`src/rtl/gray_threshold.sv`:
```
// Purpose : copy a BMP header from ROM to RAM, then binarize each pixel on its B byte against a latched threshold.
// Latency : start accepted in cycle 0 -> last RAM write in cycle 2*BMP_TOTAL_SIZE, done pulse in the cycle after.
// Backpres: none; ROM data is used in the same cycle it is addressed and RAM accepts every write. Optional macro THRESH_INVERT_EN flips result polarity.
module gray_threshold #(
    parameter int BYTE_WIDTH      = 8,
    parameter int ADDR_WIDTH      = 20,
    parameter int BMP_HEADER_SIZE = 54,
    parameter int BMP_TOTAL_SIZE  = 54 + 3 * 512 * 512
) (
    input  logic                  clk,
    input  logic                  rst_n,
    input  logic                  in_valid,
    input  logic [BYTE_WIDTH-1:0] threshold,
    input  logic [BYTE_WIDTH-1:0] ROM_Q,
    output logic                  ROM_valid,
    output logic [ADDR_WIDTH-1:0] ROM_addr,
    output logic                  RAM_valid,
    output logic [BYTE_WIDTH-1:0] RAM_D,
    output logic [ADDR_WIDTH-1:0] RAM_addr,
    output logic                  done
);

    typedef enum logic [2:0] {
        IDLE   = 3'd0,
        RD_HDR = 3'd1,
        WR_HDR = 3'd2,
        RD_PIX = 3'd3,
        WR_PIX = 3'd4,
        DONE   = 3'd5
    } state_t;

    localparam logic [ADDR_WIDTH-1:0] HDR_LAST  = ADDR_WIDTH'(BMP_HEADER_SIZE - 1);
    localparam logic [ADDR_WIDTH-1:0] TOTAL     = ADDR_WIDTH'(BMP_TOTAL_SIZE);
    localparam logic [BYTE_WIDTH-1:0] ALL_ONES  = {BYTE_WIDTH{1'b1}};
    localparam logic [BYTE_WIDTH-1:0] ALL_ZEROS = '0;

    state_t                  state_q, state_d;
    logic [ADDR_WIDTH-1:0]   rom_addr_q, rom_addr_d;
    logic [ADDR_WIDTH-1:0]   ram_addr_q, ram_addr_d;
    logic [1:0]              cnt_q, cnt_d;       // byte index inside a pixel triplet
    logic [BYTE_WIDTH-1:0]   data_q, data_d;     // header byte or pixel B byte
    logic [BYTE_WIDTH-1:0]   thr_q, thr_d;
    logic                    pix_hit;
    logic [BYTE_WIDTH-1:0]   pix_res;

    // Binarization result for the latched B byte against the threshold captured at start
    always_comb begin
        pix_hit = (data_q >= thr_q);
`ifdef THRESH_INVERT_EN
        pix_res = pix_hit ? ALL_ZEROS : ALL_ONES;
`else
        pix_res = pix_hit ? ALL_ONES : ALL_ZEROS;
`endif
    end

    // Next-state, datapath updates and strobes
    always_comb begin
        state_d    = state_q;
        rom_addr_d = rom_addr_q;
        ram_addr_d = ram_addr_q;
        cnt_d      = cnt_q;
        data_d     = data_q;
        thr_d      = thr_q;
        ROM_valid  = 1'b0;
        RAM_valid  = 1'b0;
        RAM_D      = data_q;
        done       = 1'b0;
        case (state_q)
            IDLE: begin
                if (in_valid) begin
                    thr_d   = threshold;
                    state_d = RD_HDR;
                end
            end
            RD_HDR: begin
                ROM_valid  = 1'b1;
                data_d     = ROM_Q;
                rom_addr_d = rom_addr_q + 1'b1;
                state_d    = WR_HDR;
            end
            WR_HDR: begin
                RAM_valid  = 1'b1;
                ram_addr_d = ram_addr_q + 1'b1;
                state_d    = (ram_addr_q == HDR_LAST) ? RD_PIX : RD_HDR;
            end
            RD_PIX: begin
                ROM_valid  = 1'b1;
                rom_addr_d = rom_addr_q + 1'b1;
                // Only B drives the decision; G and R are read to keep ROM_addr in step
                if (cnt_q == 2'd0) data_d = ROM_Q;
                if (cnt_q == 2'd2) begin
                    cnt_d   = 2'd0;
                    state_d = WR_PIX;
                end else begin
                    cnt_d = cnt_q + 2'd1;
                end
            end
            WR_PIX: begin
                RAM_valid  = 1'b1;
                RAM_D      = pix_res;
                ram_addr_d = ram_addr_q + 1'b1;
                if (cnt_q == 2'd2) begin
                    cnt_d   = 2'd0;
                    state_d = (ram_addr_d < TOTAL) ? RD_PIX : DONE;
                end else begin
                    cnt_d = cnt_q + 2'd1;
                end
            end
            DONE: begin
                done       = 1'b1;
                rom_addr_d = '0;
                ram_addr_d = '0;
                state_d    = IDLE;
            end
            default: state_d = IDLE;
        endcase
    end

    // State and datapath registers; reset aborts any run in progress
    always_ff @(posedge clk or negedge rst_n) begin
        if (!rst_n) begin
            state_q    <= IDLE;
            rom_addr_q <= '0;
            ram_addr_q <= '0;
            cnt_q      <= 2'd0;
            data_q     <= '0;
            thr_q      <= '0;
        end else begin
            state_q    <= state_d;
            rom_addr_q <= rom_addr_d;
            ram_addr_q <= ram_addr_d;
            cnt_q      <= cnt_d;
            data_q     <= data_d;
            thr_q      <= thr_d;
        end
    end

    assign ROM_addr = rom_addr_q;
    assign RAM_addr = ram_addr_q;

endmodule

```
`config.mk`:
```
export PLATFORM = ihp-sg13g2
export DESIGN_NAME = gray_threshold
export DESIGN_NICKNAME = d
export VERILOG_FILES = /design/src/rtl/gray_threshold.sv
export SDC_FILE = /design/constraint.sdc
export NUM_CORES = 1
export LEC_CHECK = 0
export BUFFER_PORTS_ARGS = -buffer_cell sg13g2_buf_2
export CORE_UTILIZATION = 30
export CTS_CLUSTER_DIAMETER = 200
export DETAILED_ROUTE_END_ITERATION = 6
export SETUP_SLACK_MARGIN = 0.02
export SYNTH_ARGS = -nofsm -noshare
export SYNTH_HDL_FRONTEND = slang
export SYNTH_SLANG_ARGS = --single-unit
```
`constraint.sdc`:
```
create_clock -name clk -period 1.45 [get_ports clk]
set_input_delay 0 -clock clk [delete_from_list [all_inputs] [get_ports clk]]
set_output_delay 0 -clock clk [all_outputs]
set_load 0.02 [all_outputs]
```
==> impl_results.md, run 1 <==
* Status: finished with violations
* Violated checks: max-fanout violations
* Post-synth top flop: dfrbpq_1
* Initial Util at a little under a third
* Total Nets Final at 538
* Pwr Density at 582.7 mW/mm^2
* Clk buf depth at 2
* Slew headroom at 86.65%
* Ys Warns at 1
* Number of instances in the placed design at 480
* Period minus WS final at approximately 1300 ps
* Post-synthesis sequential area ratio at 49.28%
* Vias per cell at 6.206
* Post-Syn Nets at 403
* R2R setup slack at 150 ps
* Most common cell in the synthesized netlist: o21ai_1
* Area of the core at 0.01980 sq mm
* Width of the die at 177.2 microns
* Arrival time worst endpoint at 1330 ps
* Final Cycle Share at 92.03%
* Worst Path Max Fanout at 7
* Total CTS buffers at 17
* Share of layout cells above drive strength 1 at 18.65%
* Max-cap viol count at 0
* Netlist Area Pre-Place at 0.006064 sq mm
* Post-synthesis area per instance at 15.79 sq um
* Grt ovf at 0
* Hold path depth at 5
* WP data required at 1450 ps
* DRT Pass-1 Iters at 4
* Clock transition at path regs at 30 ps
* Clock network power share at between 40% and 50%
* Synth top area share at 49.28%
* Clock skew at 10.67 ps
* Pint at approximately 4000 uW
* Largest net degree at the start of global routing at 17
* Skew-Pair Late Insertion Delay at ~300 ps
* Crit path kind: flop to output port
* Final count of pins violating max slew at 0
* Final Routed Wirelength at 12.87 mm
* Tap cells at 0
* Register bit total from synthesis at roughly 60
* Routed Antenna Nets at 0
* R2R cell count at 7
* Design Power at 4639 uW
* H-tree Lvls at 4
* Worst setup SP type: flop
* Sw power at 668.7 uW
* Gate power share at 2.3%
* Post-route insts no fill at 520
* Post-DR wirelength/cell at around 25 microns
* Hold EP: state_q[0]
* Clock root buffer: buf_8
* Port Buffers at 69
* Largest area contributor in the netlist: dfrbpq_1
* Clk sinks at 61
* # DRC at 0
* CTS tree: done
* TNS Setup at 0 ps
* Setup violations, final at 0
* Slew at the pin closest to its max-slew limit at about 330 ps
* Synthesis-to-layout area growth at 31.30%
* Fmax at 0.7494 GHz
* Site row count at 37
* Critical path capture point type: output port
* Sequential fraction of design power at 48.8%
* Area contributors post-synth: dfrbpq_1 (49%), o21ai_1 (11%), a21oi_1 (5.1%)
* Worst VDD drop at 10.96 mV
* GRT Total Usage at about 5.7%
* Netlist cell types at 28
* Most frequent cells after synthesis: o21ai_1 (75), dfrbpq_1 (61), a21oi_1 (34)
* Global-route wire length before repair at 20.48 mm
* Antenna violations before repair at 0
* Leakage at 0.7946 uW
* RR Endpoint: RAM_addr[6]
* Switching portion of total power at between 10 and 15%
* # IOs at 70
* Min-Delay Path Class: primary input to flop
* Diodes inserted at 0
* Vias in the first global route at 3171
* Hold Vio Cnt, Final at 0
* Cells after Synth at 384
* Die area at 0.03139 sq mm
* Die Height at 177.2 microns
* Routability cong. at 0.4858
* Min-delay src: in_valid
* Unrepaired setup endpoints after global routing: yes
* Via count at approximately 3200
* Iter 0 DRT Violations at between 200 and 250
* DPL Wire Length at 9.951 mm
* Hold WS at 34.11 ps
* Reg-to-Reg Start: state_q[1]
* Max-fanout violation count at 1
metrics by stage:
stage          utilization, %  area (sq um)  setup WS (ps)
3_3_place_gp            34.63          6858          208.1
2_1_floorplan               -          6064          95.22
3_5_place_dp            34.63          6858          161.6
5_1_grt                 40.20          7962          13.34
4_1_cts                 40.09          7940          63.00
6_report                40.20          7962          115.6
final cells by class:
cell class	count	area, sq um
clock buffers	17	749.3
clock inverters	3	16.33
fillers	1222	11840
inverters	23	125.2
multi-input cells	282	2794
flip-flops and latches	61	2988
repair buffers	134	1288
layer usage:
metal | wire length [microns] | share of wire (%) | global-route usage [%]
Metal5 | 0 | 0 | 0
Metal4 | 282 | 2.2 | 0.04334
Metal3 | 5430 | 42 | 8.727
Metal2 | 7161 | 56 | 14.87
logic make-up (layout without fill, tap and decap cells):
group,after synthesis,after routing,share of synthesized area [%]
multiplexers,16,16,4.788
XOR/XNOR,1,1,0.2394
AND/OR/NAND/NOR,128,128,18.94
AO/OA/AOI/OAI,137,137,21.99
flip-flops,61,61,49.28
buffers and inverters,41,177,4.758
state kept, by name, summed over array words and instances (netlist names):
name	count
RAM_addr	20
ROM_addr	20
data_q	8
thr_q	8
state_q	3
cnt_q	2
cells in the final DEF, fill, tap and decap left out, types with 3 or more instances in the layout:
cell type,instances
dlygate4sd3_1,17
a21o_1,16
or2_1,3
a21oi_1,34
nand2_1,22
dfrbpq_1,61
nor3_1,11
nand3_1,17
inv_1,26
nand2b_1,13
a22oi_1,9
buf_2,72
mux2_1,16
o21ai_1,75
and2_1,10
a221oi_1,3
buf_16,16
buf_1,42
nor2b_1,6
nor2_1,23
nor4_1,5
nand4_1,10
power groups by stage:
stage          registers, uW  logic (uW)  clock network [uW]
3_5_place_dp            2280        80.9                   0
4_1_cts                 2270         109                2310
2_1_floorplan           2280        23.9                   0
3_3_place_gp            2280        79.4                   0
6_report                2270         106                2270
5_1_grt                 2270         117                2390
critical path, stage by stage, from the launching register on:
cell	delay, ps
dfrbpq_1	240
nand2b_1	130
a21o_1	160
inv_1	50
buf_1	140
buf_1	180
buf_2	140
worst max-delay path by stage:
stage               cells after the start         start            to
floorplan                               6   ROM_addr[0]  ROM_addr[16]
global placement                        6   RAM_addr[1]  RAM_addr[15]
detailed placement                      5  RAM_addr[12]  RAM_addr[15]
CTS                                     7    state_q[0]      RAM_D[4]
global route                            6    state_q[1]     RAM_valid
finish                                  6    state_q[1]     RAM_valid
timing repair:
| item | CTS | global route |
|---|---|---|
| pin swaps | 1 | 1 |
| hold endpoints to repair | 19 | 0 |
| setup buffers | 2 | 1 |
| hold buffers | 17 | 0 |
| gates resized for setup | 0 | 2 |
| setup endpoints to repair | 8 | 8 |
(Power assumes the default switching activity.)
==> inputs of run 2 (changes only) <==
CTS_CLUSTER_SIZE = 8   (was not set)
clock period = 1.2 ns   (was 1.45 ns; I/O delays follow)
==> run 2 against run 1 <==
Effect of this change:
- the flow finishes with violations (max-fanout violations, negative setup slack)
- hold slack better by 0.52 ps
- via count up 3.3%
- sequential share of layout area down 2.6 points
- power up 24%
- critical path depth up 1
- sequential power up 21%
- clock skew down 2.2 ps
- largest power group is now clock
==> impl_results.md, run 2 (synthesized netlist as in run 1, its figures left out) <==
* CP peak stage delay at 180 ps (-60 ps)
* Largest net degree at the start of global routing at 17 (unchanged)
* R2R setup slack at -20 ps (-170 ps)
* Min-Delay Path Class: primary input to flop
* Max-cap viol count at 0 (unchanged)
* Reg area at 0.003008 sq mm (+0.67%)
* H-tree Lvls at 4 (unchanged)
* Total CTS buffers at 17 (unchanged)
* Antenna violations before repair at 0 (unchanged)
* Crit path kind: flop to output port
* Routed Antenna Nets at 0 (unchanged)
* Worst Path Max Fanout at 8 (+1)
* Violated checks: max-fanout violations, negative setup slack
* Status: finished with violations
* Skew-Pair Late Insertion Delay at 290 ps (about the same)
* Total Nets Final at 575 (+6.9%)
* Fin area at 0.008604 sq mm (+8.1%)
* RR Endpoint: ROM_addr[14]
* Setup violations, final at 12 (+12)
* Clk sinks at 61 (unchanged)
* Arrival time worst endpoint at 1240 ps (-90 ps)
* Grt ovf at 0 (unchanged)
* Final Cycle Share at 102.9%
* Clk buf depth at 2 (unchanged)
* Number of instances in the placed design at 504 (+5.0%)
* Clock transition at path regs at 30 ps (about the same)
* Critical-path cell list: nand2b_1, o21ai_1, a221oi_1, nor4_2, buf_2, o21ai_1, buf_2
* Worst setup slack after layout at -35.09 ps (-150.7 ps)
* Pwr Density at 669.1 mW/mm^2 (+15%)
* Period minus WS final at 1235 ps
* Area of the core at 0.01980 sq mm (unchanged)
* Final count of pins violating max slew at 0 (unchanged)
* Via count at 3333 (+3.3%)
* Worst setup SP type: flop
* WP data required at 1200 ps (-250 ps)
* Leakage at 0.7628 uW (-4.0%)
* DPL Wire Length at 10.17 mm (+2.2%)
* Multi-input combinational cell area at 0.002923 sq mm (+4.6%)
* Die Height at 177.2 microns (unchanged)
* Most frequent cells in the layout: buf_2 (86), o21ai_1 (75), buf_1 (67), dfrbpq_1 (50), inv_1 (26)
* Synthesis-to-layout area growth at 41.89%
* Initial Util at 30.62% (unchanged)
* Crit. Startpoint: data_q[0]
* Fillcell total at 1192 (-2.5%)
* Tap cells at 0 (unchanged)
* Crit-path slowest cell: dfrbpq_2
* Commonest non-fill, non-tap cell in the layout: buf_2
* Port Buffers at 69 (unchanged)
* Final Routed Wirelength at 13.63 mm (+5.8%)
* Post-DR wirelength/cell at 23.99 microns (-3.1%)
* Width of the die at 177.2 microns (unchanged)
* Slew at the pin closest to its max-slew limit at 241.0 ps (-93.75 ps)
* Vias per cell at 5.868 (-5.4%)
* # DRC at 0 (unchanged)
* Global-route wire length before repair at 21.69 mm (+5.9%)
* Unrepaired setup endpoints after global routing: yes
* Fmax at 0.8097 GHz
* Placement-stage cell area at 0.007098 sq mm (+3.5%)
* Max-fanout violation count at 1 (unchanged)
* Hold Vio Cnt, Final at 0 (unchanged)
* R2R cell count at 6 (-1)
* # IOs at 70 (unchanged)
* Diodes inserted at 0 (unchanged)
* Reg-to-Reg Start: ROM_addr[0]
* Iter 0 DRT Violations at 120 (-44%)
* CP Capture Point: RAM_D[4]
* Clock skew at 8.514 ps (-2.154 ps)
* Vias in the first global route at 3442 (+8.5%)
* Routability cong. at 0.4861 (about the same)
* Share of layout cells above drive strength 1 at 26.94% (+8.3 points)
* Post-route insts no fill at 568 (+9.2%)
* CTS tree: done
* DRT Pass-1 Iters at 6 (+2)
* Clock root buffer: buf_8
* Site row count at 37 (unchanged)
* Worst VDD drop at 10.91 mV (-0.40%)
* Die area at 0.03139 sq mm (unchanged)
* Slew headroom at 90.39% (+3.7 points)
* Critical path capture point type: output port
* GRT Total Usage at 5.984% (+0.24 points)
## run 2: cell count changes in the layout (fill, tap and decap cells not counted), moves of 4 or more
cell	change
nor4_1	-4
a21oi_1	-9
nor4_2	+4
dfrbpq_2	+11
buf_8	+6
a21oi_2	+9
buf_1	+25
dfrbpq_1	-11
buf_2	+14
## run 2: routing by layer
metal	track usage, %	wire [microns]	up-vias
Metal5	0	0	-
Metal4	0.01445	221	0
Metal3	8.928	5667	49
Metal2	15.75	7737	1495
Metal1	-	-	1789
## run 2: worst min-delay path by stage
stage                       startpoint           to  slack (ps)  depth (start not counted)
after global routing          in_valid   state_q[0]          30                          5
after global placement    threshold[2]     thr_q[2]         190                          2
after detailed placement  threshold[2]     thr_q[2]         190                          2
after floorplan                  rst_n  RAM_addr[0]         100                          0
after CTS                     in_valid   state_q[0]          10                          5
final                         in_valid   state_q[0]          30                          5
## run 2: stage by stage
stage	setup TNS (ps)	setup slack [ps]	utilization, %	total power [uW]	hold slack [ps]
6_report	-209.7	-35.09	43.44	5757	34.63
3_3_place_gp	0	6.021	35.84	2859	194.9
3_5_place_dp	-97.37	-29.59	35.84	2861	193.5
4_1_cts	-390.8	-63.88	41.90	5806	11.94
2_1_floorplan	-159.5	-80.62	-	2788	97.01
5_1_grt	-1516	-136.0	43.44	5917	29.59
## run 2: worst max-delay path, delay by kind of cell (launching register included)
kind                   cells  cell delay, ps
and+or+nand+nor            2             210
buffers and inverters      2             260
DFF                        1             180
AOI/OAI and AO/OA          3             290
## run 2: cell type report
type | count | area share [%]
clock buffer | 28 | 9.637
clock inverter | 3 | 0.1898
inverter | 23 | 1.455
multi-input combinational | 282 | 33.97
sequential | 61 | 34.96
timing repair buffer | 171 | 19.78
## run 2: where the power goes
part | internal, uW | switching [uW]
sequential | 2730 | 7.19
clock | 2100 | 781
combinational | 71.6 | 62.4
total | 4900 | 851
## run 2: what timing repair did
action                                  CTS  global route
hold endpoints to repair                 17             0
resized for setup                        11            43
hold buffers                             17             0
pin swaps                                10            21
endpoints found under the setup margin   20            39
setup buffers                             5            11
==> inputs of run 3 (changes only) <==
CORE_UTILIZATION = 51   (was 30)
HOLD_SLACK_MARGIN = 0.12   (was not set)
PLACE_DENSITY = 0.79   (was not set)
==> run 3 against run 2 <==
Effect of this change:
- the flow still finishes with violations (max-fanout violations, negative setup slack)
- utilization is 29 points higher
- die area shrank 34%
- maximum frequency is 2.2% lower
- flip-flop and latch count unchanged
- clock-buffer cell count grew 1
- clock power shrank 40%
- register-to-register slack better by 30 ps
- sequential power about the same
- final cell count increased by 1.9%
- power is 20% lower
- largest power group is now registers
==> impl_results.md, run 3 (synthesized netlist as in run 1, its figures left out) <==
* Status: finished with violations
* Violated checks: max-fanout violations, negative setup slack
* Pwr Density at 554.0 mW/mm^2 (-17%)
* Vias in the first global route at 3348 (-2.7%)
* Fmax at 0.7915 GHz (-2.2%)
* Site row count at 28 (-24%)
* Slew headroom at 90.63% (+0.24 points)
* Hold path depth at 3 (-2)
* Most frequent cells in the layout: buf_2 (84), buf_1 (78), o21ai_1 (75), dfrbpq_1 (45), a21oi_1 (30)
* Fin area at 0.008321 sq mm (-3.3%)
* # IOs at 70 (unchanged)
* Clk buf depth at 2 (unchanged)
* Slew at the pin closest to its max-slew limit at 235.0 ps (-6.052 ps)
* Setup violations, final at 8 (-4)
* Diodes inserted at 0 (unchanged)
* Critical path capture point type: output port
* Initial Util at 52.81% (+22 points)
* DPL Wire Length at 9.505 mm (-6.5%)
* Final Cycle Share at 105.3% (+2.4 points)
* Placement-stage cell area at 0.007085 sq mm (-0.18%)
* Port Buffers at 69 (unchanged)
* TNS Setup at -415.6 ps (-205.9 ps)
* CTS tree: done
* Commonest non-fill, non-tap cell in the layout: buf_2
* Multi-input combinational cell area at 0.002894 sq mm (-0.99%)
* DRT Pass-1 Iters at 5 (-1)
* Number of instances in the placed design at 505 (+0.20%)
* R2R setup slack at 10 ps (+30 ps)
* Max-cap viol count at 0 (unchanged)
* Worst setup slack after layout at -63.46 ps (-28.38 ps)
* Fillcell total at 512 (-57%)
* Share of layout cells above drive strength 1 at 26.42% (-0.51 points)
* Worst VDD drop at 11.34 mV (+3.9%)
* RR Endpoint: ROM_addr[14]
* Worst Path Max Fanout at 8 (unchanged)
* Synthesis-to-layout area growth at 37.22%
* Clock transition at path regs at 30 ps (about the same)
* Hold Vio Cnt, Final at 0 (unchanged)
* Grt ovf at 0 (unchanged)
* Total CTS buffers at 17 (unchanged)
* WP data required at 1200 ps (about the same)
* Clock skew at 5.000 ps (-3.515 ps)
* Crit. Startpoint: data_q[0]
* Post-route insts no fill at 579 (+1.9%)
* Post-DR wirelength/cell at 22.85 microns (-4.7%)
* Final Routed Wirelength at 13.23 mm (-2.9%)
* Iter 0 DRT Violations at 292 (+140%)
* Reg-to-Reg Start: ROM_addr[0]
* Antenna violations before repair at 0 (unchanged)
* Via count at 3497 (+4.9%)
* Width of the die at 144.0 microns (-19%)
* Area of the core at 0.01148 sq mm (-42%)
* Global-route wire length before repair at 20.89 mm (-3.7%)
* Die area at 0.02075 sq mm (-34%)
* H-tree Lvls at 4 (unchanged)
* Hold EP: data_q[2]
* Leakage at 0.2670 uW (-65%)
* Clock root buffer: buf_4
* Total Nets Final at 585 (+1.7%)
* GRT Total Usage at 8.524% (+2.5 points)
* Max-fanout violation count at 1 (unchanged)
* Tap cells at 0 (unchanged)
* Unrepaired setup endpoints after global routing: yes
* Die Height at 144.0 microns (-19%)
* R2R cell count at 6 (unchanged)
* Min-Delay Path Class: primary input to flop
* Final count of pins violating max slew at 0 (unchanged)
* Skew-Pair Late Insertion Delay at 330 ps (+40 ps)
* Clk sinks at 61 (unchanged)
* # DRC at 0 (unchanged)
* Routed Antenna Nets at 0 (unchanged)
* Crit path kind: flop to output port
* Reg area at 0.003017 sq mm (+0.30%)
* Period minus WS final at 1263 ps (+28.38 ps)
* Largest net degree at the start of global routing at 17 (unchanged)
* Arrival time worst endpoint at 1260 ps (+20 ps)
* Min-delay src: ROM_Q[2]
* Worst setup SP type: flop
* Routability cong. at 0.4993 (+2.7%)
* Vias per cell at 6.040 (+2.9%)
[run 3: cell types whose count changed in the layout (fill, tap and decap cells not counted), sizes merged]
cell,before,now
dlygate4sd3,17,18
buf,182,192
[run 3: worst max-delay path by stage]
| stage | end | slack (ps) |
|---|---|---|
| 2_1_floorplan | ROM_addr[16] | -80 |
| 3_3_place_gp | ROM_addr[12] | 1 |
| 3_5_place_dp | ROM_addr[17] | -30 |
| 4_1_cts | RAM_D[2] | -40 |
| 5_1_grt | RAM_D[2] | -190 |
| 6_report | RAM_D[5] | -60 |
[run 3: cell type report]
| cell class | instances | area share, % |
|---|---|---|
| repair buffers | 181 | 21.48 |
| inverters | 23 | 1.526 |
| clock inverters | 3 | 0.1962 |
| flip-flops and latches | 61 | 36.26 |
| clock buffers | 29 | 5.757 |
| multi-input cells | 282 | 34.78 |
[run 3: through the flow]
| stage | utilization, % | total power, uW | setup slack (ps) | hold WS, ps |
|---|---|---|---|---|
| 3_3_place_gp | 61.71 | 2854 | 0.9582 | 192.4 |
| 2_1_floorplan | - | 2788 | -80.62 | 97.01 |
| 6_report | 72.47 | 4609 | -63.46 | 228.6 |
| 5_1_grt | 72.47 | 4743 | -190.3 | 209.6 |
| 4_1_cts | 69.71 | 4624 | -35.79 | 223.2 |
| 3_5_place_dp | 61.71 | 2856 | -28.46 | 193.5 |
[run 3: repair_timing]
action | in CTS | in global routing
setup buffers | 8 | 16
endpoints found under the setup margin | 23 | 43
endpoints found under the hold margin | 32 | 0
gates resized for setup | 12 | 40
hold buffers | 18 | 0
cloned | 0 | 0
pin swaps | 10 | 24
[run 3: routing by layer]
metal	wire length, microns	global-route usage, %
Metal5	0	0
Metal4	639	0.1100
Metal3	5401	12.31
Metal2	7193	23.06
[run 3: report_power, final]
group          internal (uW)  switching, uW  total (uW)
clock network           1120            616        1740
logic                   72.7           61.1         134
registers               2730           7.10        2740
total                   3920            685        4610
[run 3: worst max-delay path: stages, from the launching register on]
cell and delay, ps:
dfrbpq_2 180, nand2b_1 90, o21ai_1 100, a221oi_1 100
nor4_2 160, buf_8 130, o21ai_1 70, buf_2 110
